`config.mk`:
```
export PLATFORM = ihp-sg13g2
export DESIGN_NAME = irq_ctrl_6502_flat
export DESIGN_NICKNAME = d
export VERILOG_FILES = /design/src/rtl/irq_ctrl_6502_if.sv /design/src/rtl/irq_ctrl_6502.sv /design/src/flat_wrapper.sv
export SDC_FILE = /design/constraint.sdc
export NUM_CORES = 1
export LEC_CHECK = 0
export ABC_AREA = 1
export BUFFER_PORTS_ARGS = -buffer_cell sg13g2_buf_2
export CORE_ASPECT_RATIO = 0.5
export CORE_MARGIN = 30
export CORE_UTILIZATION = 30
export DETAILED_ROUTE_END_ITERATION = 6
export GPL_TIMING_DRIVEN = 0
export REMOVE_ABC_BUFFERS = 1
export SYNTH_ARGS = -nofsm -noshare
export SYNTH_HDL_FRONTEND = slang
export SYNTH_SLANG_ARGS = --single-unit
```
`constraint.sdc`:
```
create_clock -name clk -period 1.28 [get_ports clk]
set_clock_uncertainty 0.2 [all_clocks]
set_input_delay 0 -clock clk [delete_from_list [all_inputs] [get_ports clk]]
set_output_delay 0 -clock clk [all_outputs]
set_load 0.03 [all_outputs]
```
`src/rtl/irq_ctrl_6502_if.sv`:
```
// Core-side register bus between core_6502 and irq_ctrl_6502.
// The core drives address, data and strobes; the controller returns read data.
interface irq_ctrl_6502_if;
    logic [15:0] addr_pin;
    logic [7:0]  wdata;
    logic        we_pin;
    logic        rd_pin;
    logic [7:0]  rdata;
    logic        rdata_oe;

    modport master (
        output addr_pin,
        output wdata,
        output we_pin,
        output rd_pin,
        input  rdata,
        input  rdata_oe
    );

    modport slave (
        input  addr_pin,
        input  wdata,
        input  we_pin,
        input  rd_pin,
        output rdata,
        output rdata_oe
    );
endinterface

```
`src/rtl/irq_ctrl_6502.sv`:
```
// Memory-mapped IRQ/NMI controller for core_6502: synchronises sources, applies
// mode/polarity/enable, holds pending state and drives the core's irq/nmi pins.
module irq_ctrl_6502 #(
    parameter logic [15:0] BASE_ADDR = 16'hD000,
    parameter int unsigned NUM_SRC   = 8
) (
    input  logic               clk,
    input  logic               reset,
    irq_ctrl_6502_if.slave     bus,
    input  logic [NUM_SRC-1:0] irq_src,
    input  logic               nmi_src,
    output logic               irq_out,
    output logic               nmi_out
);
    localparam int unsigned   DW          = 8;
    localparam logic [DW:0]   SRC_ONE_HOT = 9'd1 << NUM_SRC;
    localparam logic [DW-1:0] IMPL_MASK   = DW'(SRC_ONE_HOT - 9'd1);

    localparam logic [2:0] OFF_PENDING  = 3'd0;
    localparam logic [2:0] OFF_ENABLE   = 3'd1;
    localparam logic [2:0] OFF_MODE     = 3'd2;
    localparam logic [2:0] OFF_POLARITY = 3'd3;
    localparam logic [2:0] OFF_VECTOR   = 3'd4;
    localparam logic [2:0] OFF_NMI_CTRL = 3'd5;
    localparam logic [2:0] OFF_SWSET    = 3'd6;

    logic [DW-1:0] src_ext;
    logic [DW-1:0] s1, s2, s3;
    logic          n1, n2, n3;
    logic [DW-1:0] pending, enable, mode, polarity;
    logic          nmi_en, nmi_pend;

    logic          cs;
    logic [2:0]    off;
    logic          wr_hit, rd_hit;
    logic [DW-1:0] act, act_prev, edge_set, w1c, swset, pending_nxt, active;
    logic          nmi_edge, nmi_clr, nmi_pend_nxt;
    logic          vec_any;
    logic [2:0]    vec_idx;
    logic [DW-1:0] rd_data;

    assign src_ext = DW'(irq_src);

    // Address decode; a simultaneous read and write is treated as a write only
    assign cs     = (bus.addr_pin[15:3] == BASE_ADDR[15:3]);
    assign off    = bus.addr_pin[2:0];
    assign wr_hit = bus.we_pin & cs;
    assign rd_hit = bus.rd_pin & cs & ~bus.we_pin;

    // Activity is always judged under the current polarity, so changing
    // polarity shifts s2 and s3 together and cannot fabricate an edge.
    assign act      = ~(s2 ^ polarity);
    assign act_prev = ~(s3 ^ polarity);
    assign edge_set = act & ~act_prev;

    assign w1c   = (wr_hit && off == OFF_PENDING) ? (bus.wdata & mode) : '0;
    assign swset = (wr_hit && off == OFF_SWSET)   ? (bus.wdata & mode) : '0;

    // Edge bits: sticky with set beating clear; level bits follow act directly
    assign pending_nxt = ((((pending & ~w1c) | edge_set | swset) & mode)
                         | (act & ~mode)) & IMPL_MASK;

    assign nmi_edge     = n2 & ~n3;
    assign nmi_clr      = wr_hit && (off == OFF_NMI_CTRL) && bus.wdata[1];
    assign nmi_pend_nxt = (nmi_pend & ~nmi_clr) | nmi_edge;

    assign active  = pending & enable;
    assign vec_any = |active;

    // Lowest-numbered active source wins
    always_comb begin
        vec_idx = 3'd0;
        for (int i = DW - 1; i >= 0; i--) begin
            if (active[i]) begin
                vec_idx = 3'(i);
            end
        end
    end

    always_comb begin
        rd_data = '0;
        case (off)
            OFF_PENDING:  rd_data = pending;
            OFF_ENABLE:   rd_data = enable;
            OFF_MODE:     rd_data = mode;
            OFF_POLARITY: rd_data = polarity;
            OFF_VECTOR:   rd_data = vec_any ? {1'b1, 4'b0000, vec_idx} : '0;
            OFF_NMI_CTRL: rd_data = {6'b000000, nmi_pend, nmi_en};
            default:      rd_data = '0;
        endcase
    end

    always_ff @(posedge clk) begin
        if (reset) begin
            s1           <= '0;
            s2           <= '0;
            s3           <= '0;
            n1           <= 1'b0;
            n2           <= 1'b0;
            n3           <= 1'b0;
            pending      <= '0;
            enable       <= '0;
            mode         <= IMPL_MASK;
            polarity     <= IMPL_MASK;
            nmi_en       <= 1'b0;
            nmi_pend     <= 1'b0;
            irq_out      <= 1'b0;
            nmi_out      <= 1'b0;
            bus.rdata    <= '0;
            bus.rdata_oe <= 1'b0;
        end else begin
            s1       <= src_ext & IMPL_MASK;
            s2       <= s1;
            s3       <= s2;
            n1       <= nmi_src;
            n2       <= n1;
            n3       <= n2;
            pending  <= pending_nxt;
            nmi_pend <= nmi_pend_nxt;
            irq_out  <= vec_any;
            nmi_out  <= nmi_pend & nmi_en;

            if (wr_hit) begin
                case (off)
                    OFF_ENABLE:   enable   <= bus.wdata & IMPL_MASK;
                    OFF_MODE:     mode     <= bus.wdata & IMPL_MASK;
                    OFF_POLARITY: polarity <= bus.wdata & IMPL_MASK;
                    OFF_NMI_CTRL: nmi_en   <= bus.wdata[0];
                    default: ;
                endcase
            end

            // rdata keeps its last value; only the drive enable is one-shot
            if (rd_hit) begin
                bus.rdata    <= rd_data;
                bus.rdata_oe <= 1'b1;
            end else begin
                bus.rdata_oe <= 1'b0;
            end
        end
    end
endmodule

```
`src/flat_wrapper.sv`:
```
// flat-port wrapper written by rule: the top's interface ports become plain ports
module irq_ctrl_6502_flat 
#(
    parameter logic [15:0] BASE_ADDR = 16'hD000,
    parameter int unsigned NUM_SRC   = 8
)
  (clk, reset, irq_src, nmi_src, irq_out, nmi_out, bus_addr_pin, bus_wdata, bus_we_pin, bus_rd_pin, bus_rdata, bus_rdata_oe);
  irq_ctrl_6502_if bus_i ();
  input  logic clk;
  input  logic reset;
  input  logic [NUM_SRC-1:0] irq_src;
  input  logic nmi_src;
  output logic irq_out;
  output logic nmi_out;
  input wire logic [$bits(bus_i.addr_pin)-1:0] bus_addr_pin;
  input wire logic [$bits(bus_i.wdata)-1:0] bus_wdata;
  input wire logic [$bits(bus_i.we_pin)-1:0] bus_we_pin;
  input wire logic [$bits(bus_i.rd_pin)-1:0] bus_rd_pin;
  output wire logic [$bits(bus_i.rdata)-1:0] bus_rdata;
  output wire logic [$bits(bus_i.rdata_oe)-1:0] bus_rdata_oe;
  assign bus_i.addr_pin = bus_addr_pin;
  assign bus_i.wdata = bus_wdata;
  assign bus_i.we_pin = bus_we_pin;
  assign bus_i.rd_pin = bus_rd_pin;
  assign bus_rdata = bus_i.rdata;
  assign bus_rdata_oe = bus_i.rdata_oe;
  irq_ctrl_6502 #(.BASE_ADDR(BASE_ADDR), .NUM_SRC(NUM_SRC)) u_core (.clk(clk), .reset(reset), .bus(bus_i), .irq_src(irq_src), .nmi_src(nmi_src), .irq_out(irq_out), .nmi_out(nmi_out));
endmodule
```
==> results.txt, run 1 <==
* Status: complete, but fails checks
* Violations in the final reports: negative hold slack, max-fanout violations
- For the pin with the worst max-slew slack, the measured transition is roughly 730 ps.
- Setup violations remaining at the end of the flow were counted as 0.
- Summing every instance area after synthesis gives 6290 sq um.
* Final-layout setup total negative slack: 0 ps
* Switching portion of total power: 0.158
- Pin count of the biggest net entering global routing: 17
* Total routing resource utilization after global routing: 0.0437
- Most common cell in the synthesized netlist: sg13g2_dfrbpq_1
- Die area: between 40000 and 50000 sq um
- The core region is between 20000 and 25000 sq um.
- Mean instance size in the synthesized netlist: around 16 sq um
* First-pass DRT Iterations: 4
* Cell count after synthesis: 393
* Half-perimeter wire length after placement: between 10 and 15 mm
* Ratio of cells with drive above 1 in the final layout: 0.147
* Most common flop cell mapped by yosys: sg13g2_dfrbpq_1
* Overflow left after global routing: 0
- Clk sink count: between 70 and 80
- The internal power of the cells totals a little over 5 mW.
- The routed design could run at a clock period as short as between 1000 and 1500 ps.
- Ranked by instance count, the synthesized netlist is headed by 72 x sg13g2_dfrbpq_1, 63 x sg13g2_nand2_1, 47 x sg13g2_a21oi_1, 36 x sg13g2_o21ai_1, 30 x sg13g2_inv_1.
- The analysis attributes to net switching a power of roughly 950 uW.
* Setup crit end kind: register
* First-pass GRT wire length: ~21 mm
* Kind of critical path: primary input to register
* Maximum buffer depth of the clock tree: 2
- In the global route stage, Metal4 resource usage came out at 0.
- Measured against its own limit, the worst slew margin works out to 0.707.
- Average wire length per cell after detail routing: between 20 and 25 um
- The floorplan step set the die height to around 160 um.
- Clock-pin slew of the registers on the worst-case setup and hold paths: 30 ps
- After layout, the design draws a total of ~6 mW.
- In the post-route analysis, the smallest setup slack over all paths is 64.1 ps.
- Of the synthesized area, sequential elements account for 0.561.
- By area the synthesized netlist is led by sg13g2_dfrbpq_1 56%, sg13g2_nand2_1 7.3%, sg13g2_a21oi_1 6.8%, sg13g2_o21ai_1 5.2%, sg13g2_nor2b_1 4.2%.
* Per-cell via count in the routed design: around 5.3
- Number of CTS-inserted buffers: 17
- The max-fanout violation count was 1.
* First-iteration detailed-routing DRC count: between 100 and 150
* Die Wd: between 200 and 300 um
- Count of antenna diodes in the layout: 0
- CTS tree: built
- For this block, the routed nets add up to around 14 mm of wire.
- Metal2 usage in global routing: 0.112
- The number of antenna violations at the first check in global routing is 0.
* Reported leakage power: between 800 and 900 nW
* GR Metal3 Demand/Resource: 0.0673
- Required time at the endpoint of the critical path: 1260 ps
* Highest Clock Rate: about 820 MHz
- The number of global-route vias before repair was roughly 3.1k.
* Final layout net count: about 620
* Cell variety after synth: 26
- The initial utilization of the core area, before any placement, comes to 0.302.
- Count of buffers from port buffering: 47
* Critical path fanouts, max: 8
- Final antenna-violating net count: 0
- Proportion of netlist area held by the largest area contributor: 0.561
- Count of vias placed by the detailed router: roughly 3.1k
* Power density over the cells: around 690 nW/um^2
- The share of total power dissipated in the clock network is 0.447.
* Footprint of the flip-flops and latches: 3530 sq um
- Yosys synthesis warning count: 1
* Final worst-path cycle share: 0.950
- The tightest hold path in the finished design has a slack of -98.5 ps.
- Number of buffers added to fix hold violations after cts: 34
- Final Max Tran Viols: 0
- OpenSTA, run right after detailed placement, puts the worst setup slack at -537 ps.
- The worst-case IR drop observed on VDD is slightly below 6 mV.
- Setup repair after global routing could not meet its margin everywhere.
- Pin placement for this block handled 48 I/O pins.
- The filler cells instantiated in the layout total around 1.3k.
- The worst setup path is launched from a primary input.
- Count of standard-cell rows: 27
- Master cell of the clock root buffer: sg13g2_buf_8
* Class of the most critical hold timing path: primary input to register
- Global routing's busiest layer: Metal2
* Area added between synthesis and finish: 38.4%
- Data arrives at the worst endpoint at around 1200 ps.
- DRC violations left: 0
- MaxCap Viol Count: 0
- The share of total power dissipated in combinational logic is 0.045.
* Total number of H-tree levels: 4
- The flow inserted 0 tap cells.
* Clock network latency to the later pin of the worst-skew pair: ~290 ps
* Sequential share of power: 0.508
- After synthesis the netlist holds a flip-flop and latch count of 72.
- The total count of hold-check failures in the final report is 4.
- RePlAce Congestion: 0.507
- Of all cell types, the one taking the most synthesized area is sg13g2_dfrbpq_1.
- The multi-input combinational cells in the finished layout cover a total of roughly 2500 sq um.
-- registers in the layout, indices dropped and copies added, names as in the netlist --
register and cells:
u_core.irq_out 1, u_core.s2 8, u_core.enable 8, u_core.nmi_en 1, u_core.n1 1, u_core.mode 8, u_core.polarity 8, u_core.n2 1
u_core.bus.rdata 8, u_core.s1 8, u_core.nmi_out 1, u_core.s3 8, u_core.nmi_pend 1, u_core.bus.rdata_oe 1, u_core.pending 8, u_core.n3 1
-- power by group through the flow --
stage               Combinational (mW)  Clock (mW)  Sequential, mW
CTS                              0.267        2.72            3.04
detailed placement               0.209           0            3.07
global route                     0.302        2.81            3.04
finish                           0.272        2.68            3.04
floorplan                        0.105           0            3.06
global placement                 0.192           0            3.06
-- per-layer routing --
layer	up-vias	wire length (um)
Metal3	85	5820
Metal4	0	515
Metal1	1699	-
Metal5	-	0
Metal2	1315	7560
-- per-stage QoR --
stage / area (sq um) / utilization / cells
after detailed placement: 7310 / 0.350 / 525
after global routing: 8710 / 0.417 / 586
after CTS: 8680 / 0.416 / 585
after global placement: 7110 / 0.341 / 497
after floorplan: 6680 / - / 450
final: 8710 / 0.417 / 586
-- cells by family after synthesis --
| family | Yosys count | share of synthesized area |
|---|---|---|
| buffers and inverters | 46 | 0.0484 |
| other | 1 | 0.00115 |
| and+or+nand+nor | 171 | 0.233 |
| AOI/OAI and AO/OA | 103 | 0.157 |
| DFF | 72 | 0.561 |
-- cell type report --
class                   instances  area share
repair buffers                111       0.141
inverters                      32      0.0208
tie cells                      72      0.0600
multi-input cells             274       0.282
flip-flops and latches         72       0.405
clock buffers                  17      0.0860
clock inverters                 8     0.00500
-- worst max-delay path, stage by stage --
cell and delay, ps:
sg13g2_buf_2 60, sg13g2_nor3_1 140, sg13g2_nand2_2 100, sg13g2_nor2_2 60
sg13g2_buf_1 200, sg13g2_nand3_1 200, sg13g2_buf_1 120, sg13g2_buf_1 110
sg13g2_nor3_1 150, sg13g2_nor2_1 60
-- final timing paths --
check	start	endpoint	slack (ps)	cells past startpoint
hold reg to reg	u_core.s1[2]	u_core.s2[2]	50	1
hold / removal	bus_addr_pin[0]	u_core.bus.rdata[0]	-100	6
setup / recovery	bus_addr_pin[11]	u_core.bus.rdata[1]	60	10
setup reg to reg	u_core.pending[6]	u_core.bus.rdata[2]	160	6
-- repair_timing --
item / CTS / global route
setup endpoints to repair: 14 / 21
hold endpoints to repair: 60 / 3
pin swaps: 1 / 2
setup buffers: 1 / 1
gates resized for setup: 4 / 8
-- layout by cell type, fill, tap and decap left out, drive strengths merged --
cell type / count
nand2: 65
inv: 40
a22oi: 12
nor3: 20
and3: 1
nand3: 14
a21o: 8
nor4: 1
o21ai: 36
a21oi: 47
and2: 1
dfrbpq: 72
nand4: 10
buf: 94
nor2b: 29
nand3b: 1
nor2: 28
dlygate4sd3: 34
tiehi: 72
nand2b: 1
Note: power is estimated with default switching activity, not from simulation.
==> run 2, diff against run 1 <==
--- a/config.mk
+++ b/config.mk
@@ -12,6 +12,7 @@
 export CORE_UTILIZATION = 30
 export DETAILED_ROUTE_END_ITERATION = 6
 export GPL_TIMING_DRIVEN = 0
+export PLACE_DENSITY = 0.56
 export REMOVE_ABC_BUFFERS = 1
 export SYNTH_ARGS = -nofsm -noshare
 export SYNTH_HDL_FRONTEND = slang
==> run 2 against run 1 <==
Effect of this change:
- wire length shrank 2.1%
- register-to-register slack gained 50 ps
- non-clock buffer count grew 6
- cell area grew 1.0%
- the flow finishes with violations (max-fanout violations)
- global-route usage shrank 0.067 points
==> results.txt, run 2 (same netlist as run 1, synthesis figures left out) <==
- The first-pass GRT wire length is 20.8 mm (-1.4%).
- Average wire length per cell after detail routing: 23.0 um (-3.1%)
- Pins over their fanout limit: 1 (unchanged)
- The remaining global-route overflow is 0 (unchanged).
- In this run the worst setup path begins at bus_addr_pin[0].
* Reported leakage power: 807 nW (-0.79%)
- The power consumption came to 6.00 mW (+0.23%).
- Status: complete, but fails checks
- First-pass DRT Iterations: 4 (unchanged)
- The fraction of power spent switching nets is 0.158 (-0.000194).
- Commonest non-fill, non-tap cells in the layout: 72 x sg13g2_dfrbpq_1, 72 x sg13g2_tiehi, 63 x sg13g2_nand2_1
- The number of placed instances, taps included is 525 (unchanged).
- The via-per-instance ratio came to 5.15 (-2.6%).
* Cell area after layout: 8800 sq um (+1.0%)
- The clock edge transition at the registers on the reported setup and hold paths was 30 ps (about the same).
- Count of buffers from port buffering: 47 (unchanged)
- The sum of negative setup slack came to 0 ps (unchanged).
* Clock network latency to the later pin of the worst-skew pair: 300 ps (about the same)
* Clk sink count: 72 (unchanged)
- Setup ws final: 69.0 ps (+4.84 ps)
- RSZ-0062 raised after global routing: no
* Half-perimeter wire length after placement: 10.1 mm (-1.8%)
- Die Wd: 265 um (unchanged)
* First-iteration detailed-routing DRC count: 116 (-19%)
- Pin count of the biggest net entering global routing: 17 (unchanged)
* Ratio of cells with drive above 1 in the final layout: 0.140 (-0.00655)
- Placed instance area: 7310 sq um (unchanged)
- The measured slew at the worst slew-check pin was 408 ps (-326 ps).
* Required time at the endpoint of the critical path: 1240 ps (-20 ps)
- Arrival time reported for the critical path endpoint: 1170 ps (-20 ps)
- The worst-case headroom to the max-slew limit is 0.837 (+0.130).
- Reg2reg start: u_core.pending[7]
- Clock power frac: 0.446 (about the same)
* Routed wire length: 13.6 mm (-2.1%)
- The depth of the CTS H-tree was 4 (unchanged).
- Vias in the first global route: 3171 (+1.8%)
- Critical path fanouts, max: 8 (unchanged)
- Final Max Tran Viols: 0 (unchanged)
- The critical path is of the primary input to register type.
- The chip height came to 162 um (unchanged).
- Violations in the final reports: max-fanout violations
- CTS tree: built
* Internal Dissipation: 5.05 mW (+0.25%)
- The final-report setup violation count came to 0 (unchanged).
- The final standard cell count with taps included and fillers excluded was 592 (+1.0%).
* Final layout net count: 623 (+0.97%)
* NetSw: 948 uW (+0.11%)
- The count of vias placed by the detailed router is 3050 (-1.6%).
- Peak supply drop: 8.58 mV (+47%)
* DRC violations left: 0 (unchanged)
- The layout filler cell count is 1300 (+1.3%).
- The length in cells of the worst reg-to-reg path came to 6 (unchanged).
- The starting density of the core was 0.302 (unchanged).
- Antenna violations before repair: 0 (unchanged)
* Number of CTS-inserted buffers: 17 (unchanged)
- The startpoint identified for the worst hold timing path is bus_addr_pin[10].
* MaxCap Viol Count: 0 (unchanged)
* Hold violation count in the final report: 0 (-4)
* Pre-CTS setup slack: -407 ps (+130 ps)
- Well-tap cell count: 0 (unchanged)
* Sequential share of power: 0.507 (about the same)
- RePlAce Congestion: 0.519 (+2.4%)
- Maximum buffer depth of the clock tree: 2 (unchanged)
* Worst hold slack: 25.9 ps (+124 ps)
- The fraction of the core area covered by cells at the end of the flow was 0.422 (+0.00435).
- Kind of launch point of the worst setup path: primary input
* Part of the power in combinational logic: 0.047 (+0.002)
* Boundary Pins: 48 (unchanged)
- Final worst-path cycle share: 0.946 (-0.00378)
- The depth of the worst hold-timing path was 7 (+1).
* Count of standard-cell rows: 27 (unchanged)
- Class of the most critical hold timing path: primary input to register
- The placeable core region was 20900 sq um (unchanged).
- Area added between synthesis and finish: 39.9%
* Final antenna-violating net count: 0 (unchanged)
- The total routing usage reported by global routing is 0.0430 (-0.000672).
- The number of antenna repair diodes came to 0 (unchanged).
* Power density over the cells: 682 nW/um^2 (-0.80%)
- The peak clock frequency supported by timing is 826 MHz (+0.40%).
* Setup crit end kind: register
* Master cell of the clock root buffer: sg13g2_buf_8
* Min Clock Period, post-route: 1210 ps (-4.84 ps)
- The full die area came to 43000 sq um (unchanged).
==> run 2: cell types whose count changed in the layout (fill, tap and decap cells not counted) <==
cell and change:
sg13g2_nor3_1 -1, sg13g2_buf_4 -3, sg13g2_dlygate4sd3_1 +7, sg13g2_buf_1 +3, sg13g2_nor3_2 +1, sg13g2_buf_2 -1
==> run 2: cell type report <==
| cell class | count | area (sq um) | share of cell area |
|---|---|---|---|
| flip-flops and latches | 72 | 3530 | 0.401 |
| multi-input cells | 274 | 2460 | 0.280 |
| repair buffers | 117 | 1320 | 0.149 |
| clock buffers | 17 | 749 | 0.0852 |
| tie cells | 72 | 523 | 0.0594 |
| inverters | 32 | 181 | 0.0206 |
| clock inverters | 8 | 43.5 | 0.00495 |
==> run 2: path summary, 6_finish.rpt <==
path                    endpoint  slack [ps]
max reg2reg  u_core.bus.rdata[2]         210
min reg2reg         u_core.s2[3]          50
min           u_core.polarity[4]          30
max            u_core.pending[4]          70
==> run 2: layer usage <==
metal   up-vias  wire length [um]  track usage
Metal3       26              6470       0.0769
Metal2     1315              7000       0.0972
Metal5        -                13            0
Metal4        2               116            0
Metal1     1707                 -            -
==> run 2: power by group through the flow <==
stage	sequential (mW)	clock, mW	combinational (mW)
global placement	3.07	0	0.195
detailed placement	3.07	0	0.209
floorplan	3.06	0	0.105
global route	3.04	2.84	0.314
CTS	3.04	2.73	0.269
finish	3.04	2.68	0.283
==> run 2: what timing repair did <==
action / in CTS / in global routing
pin swaps: 1 / 0
setup endpoints to repair: 8 / 20
setup buffers: 1 / 0
resized for setup: 0 / 6
endpoints found under the hold margin: 60 / 11
hold buffers: 35 / 6
==> run 2: critical path, cell delays in order <==
cell                  delay [ps]
sg13g2_buf_2                  90
sg13g2_dlygate4sd3_1         400
sg13g2_nor3_2                350
sg13g2_nand3_1               160
sg13g2_nand2_1                60
sg13g2_nand2_1                50
sg13g2_a21oi_1                70
==> run 3, diff against run 2 <==
--- a/config.mk
+++ b/config.mk
@@ -7,12 +7,14 @@
 export LEC_CHECK = 0
 export ABC_AREA = 1
 export BUFFER_PORTS_ARGS = -buffer_cell sg13g2_buf_2
+export CELL_PAD_IN_SITES_DETAIL_PLACEMENT = 1
+export CELL_PAD_IN_SITES_GLOBAL_PLACEMENT = 1
 export CORE_ASPECT_RATIO = 0.5
 export CORE_MARGIN = 30
 export CORE_UTILIZATION = 30
 export DETAILED_ROUTE_END_ITERATION = 6
 export GPL_TIMING_DRIVEN = 0
-export PLACE_DENSITY = 0.56
+export PLACE_DENSITY = 0.66
 export REMOVE_ABC_BUFFERS = 1
 export SYNTH_ARGS = -nofsm -noshare
 export SYNTH_HDL_FRONTEND = slang
==> run 3 against run 2 <==
Effect of this change:
- the flow still finishes with violations (max-fanout violations)
- non-clock buffer count decreased by 4
- combinational power decreased by 3%
- worst hold slack got worse by 20 ps
- critical endpoint is now u_core.bus.rdata[7]
- sequential power about the same
- flip-flop and latch count unchanged
- highest routed layer is now Metal4
- clock power about the same
- first-iteration DRC count increased by 25%
- register-to-register slack got worse by 100 ps
- total power increased by 0.12%
==> results.txt, run 3 (same netlist as run 1, synthesis figures left out) <==
* Cell area after layout: 8740 sq um (-0.68%)
- Slowest stage cell, crit path: sg13g2_dlygate4sd3_1
- Clk sink count: 72 (unchanged)
- The length in cells of the worst reg-to-reg path was 6 (unchanged).
- The count of vias placed by the detailed router is 3115 (+2.1%).
- Ordered cell list for the critical path: buf_2 -> dlygate4sd3_1 -> nor3_2 -> buf_1 -> a22oi_1 -> nand2_1 -> o21ai_1 -> a21oi_1
* Reg2reg start: u_core.pending[7]
- The arrival time reported for the critical path endpoint came to 1240 ps (+70 ps).
- Die Wd: 265 um (unchanged)
- Critical path fanouts, max: 8 (unchanged)
- Final worst-path cycle share: 0.992 (+0.0458)
- Pin count of the biggest net entering global routing: 17 (unchanged)
- Pwr Total: 6.01 mW (+0.12%)
- Hold path start: reset
- Overflow left after global routing: 0 (unchanged)
- MaxCap Viol Count: 0 (unchanged)
* Measured slew at the worst slew-check pin: 378 ps (-30.1 ps)
* Clock network latency to the later pin of the worst-skew pair: 300 ps (about the same)
* Biggest cell delay along the critical path: 400 ps (about the same)
* Clock-pin slew of the registers on the worst-case setup and hold paths: 30 ps (about the same)
- The smallest hold slack was 5.64 ps (-20.2 ps).
- Antenna violations before repair: 0 (unchanged)
- Compared with the post-synthesis result, the final layout area differs by 38.9%.
* End point of the critical path: u_core.bus.rdata[7]
* Count of buffers from port buffering: 47 (unchanged)
- First-iteration detailed-routing DRC count: 145 (+25%)
- Setup ws final: 10.3 ps (-58.6 ps)
- The most critical setup path has its startpoint at bus_addr_pin[0].
- Number of CTS-inserted buffers: 17 (unchanged)
- Violations in the final reports: max-fanout violations
- Endpoint of the worst register-to-register path: u_core.bus.rdata[7]
- The total number of nets in the final design is 619 (-0.64%).
- The peak clock frequency supported by timing is 788 MHz (-4.6%).
- The required time of the critical path was 1250 ps (about the same).
* Final-layout setup total negative slack: 0 ps (unchanged)
- The count of antenna-violating nets left after detailed routing came to 0 (unchanged).
- The final standard cell count with taps included and fillers excluded came to 588 (-0.68%).
- The post-placement worst setup slack was -649 ps (-242 ps).
- Worst slew margin relative to its limit: 0.849 (+0.0120)
- The critical path is of the primary input to register type.
- The total I/O pin count was 48 (unchanged).
- Placed instance area: 7320 sq um (about the same)
- The post-layout minimum cycle time came to 1270 ps (+58.6 ps).
* Post-layout utilization of the core: 0.419 (-0.00287)
- The worst setup path is captured at a register.
* Maximum buffer depth of the clock tree: 2 (unchanged)
- The sum of routed wire length over all layers is 15.2 mm (+11%).
* Master cell of the clock root buffer: sg13g2_buf_8
- Average wire length per cell after detail routing: 25.8 um (+12%)
- Worst reg2reg setup slack: 110 ps (-100 ps)
- The global placer's final weighted congestion came to 0.527 (+1.5%).
- Class of the most critical hold timing path: primary input to register
- The number of max-slew violations in the final report is 0 (unchanged).
- DRC violations left: 0 (unchanged)
- Vias in the first global route: 3322 (+4.8%)
- Per-cell via count in the routed design: 5.30 (+2.8%)
* CTS tree: built
* Half-perimeter wire length after placement: 11.2 mm (+11%)
- The total routing usage reported by global routing was 0.0476 (+0.00457).
* First-pass DRT Iterations: 4 (unchanged)
* Die area: 43000 sq um (unchanged)
- The number of tap instances came to 0 (unchanged).
- Ratio of cells with drive above 1 in the final layout: 0.151 (+0.0112)
- The max-fanout violation count is 1 (unchanged).
- The standby leakage power was 758 nW (-6.1%).
* Die Ht: 162 um (unchanged)
* Power density over the cells: 688 nW/um^2 (+0.80%)
* Status: complete, but fails checks
- The number of antenna repair diodes was 0 (unchanged).
* Hold violation count in the final report: 0 (unchanged)
- The depth of the CTS H-tree was 4 (unchanged).
- Count of standard-cell rows: 27 (unchanged)
- The placeable core region came to 20900 sq um (unchanged).
- The starting density of the core is 0.302 (unchanged).
- Leaving out fill and tap cells, the most frequent cells in the layout are 72 x sg13g2_dfrbpq_1, 72 x sg13g2_tiehi, 63 x sg13g2_nand2_1.
- The first-pass GRT wire length is 22.6 mm (+8.7%).
- Peak supply drop: 20.9 mV (+140%)
* Final setup vio count: 0 (unchanged)
- The layout filler cell count is 1473 (+13%).
- The worst setup path is launched from a primary input.
- The number of placed instances, taps included was 526 (+0.19%).
run 3: changes by cell type in the layout (fill, tap and decap cells not counted):
cell and delta:
sg13g2_dlygate4sd3_1 -7, sg13g2_buf_4 +4, sg13g2_buf_1 -3, sg13g2_buf_2 +2
run 3: how the worst min path moves through the flow:
stage                          endpoint  slack (ps)  depth (start not counted)
finish                u_core.pending[4]           6                          4
floorplan           u_core.bus.rdata[7]        -150                          1
detailed placement            u_core.n1         -40                          2
global placement              u_core.n1         -50                          2
global route               u_core.s1[0]          10                          3
CTS                 u_core.bus.rdata[0]        -110                          6
run 3: routing by layer:
metal / track usage / vias to the layer above / wire, um
Metal1: - / 1702 / -
Metal2: 0.118 / 1386 / 8450
Metal3: 0.0765 / 27 / 6590
Metal4: 0 / 0 / 107
Metal5: 0 / - / 0
run 3: worst max-delay path: cells and delay by family:
family | cells | cell delay (ps)
buf+inv | 3 | 690
compound gates | 3 | 300
simple gates | 2 | 230
run 3: report_power, final:
group          switching (mW)  internal (mW)
clock                   0.805           1.89
combinational           0.144          0.131
sequential             0.0167           3.03
run 3: cell type report:
cell class / instances / area (sq um) / share of cell area
Clock buffer: 17 / 749 / 0.0857
Clock inverter: 8 / 43.5 / 0.00498
Inverter: 32 / 181 / 0.0208
Multi-Input combinational cell: 274 / 2460 / 0.282
Sequential cell: 72 / 3530 / 0.404
Tie cell: 72 / 523 / 0.0598
Timing Repair Buffer: 113 / 1260 / 0.144
run 3: timing repair:
action,4_1_cts,5_1_grt
hold buffers,30,5
resized for setup,7,7
hold endpoints to repair,58,13
setup buffers,2,1
pin swaps,1,1
setup endpoints to repair,25,32
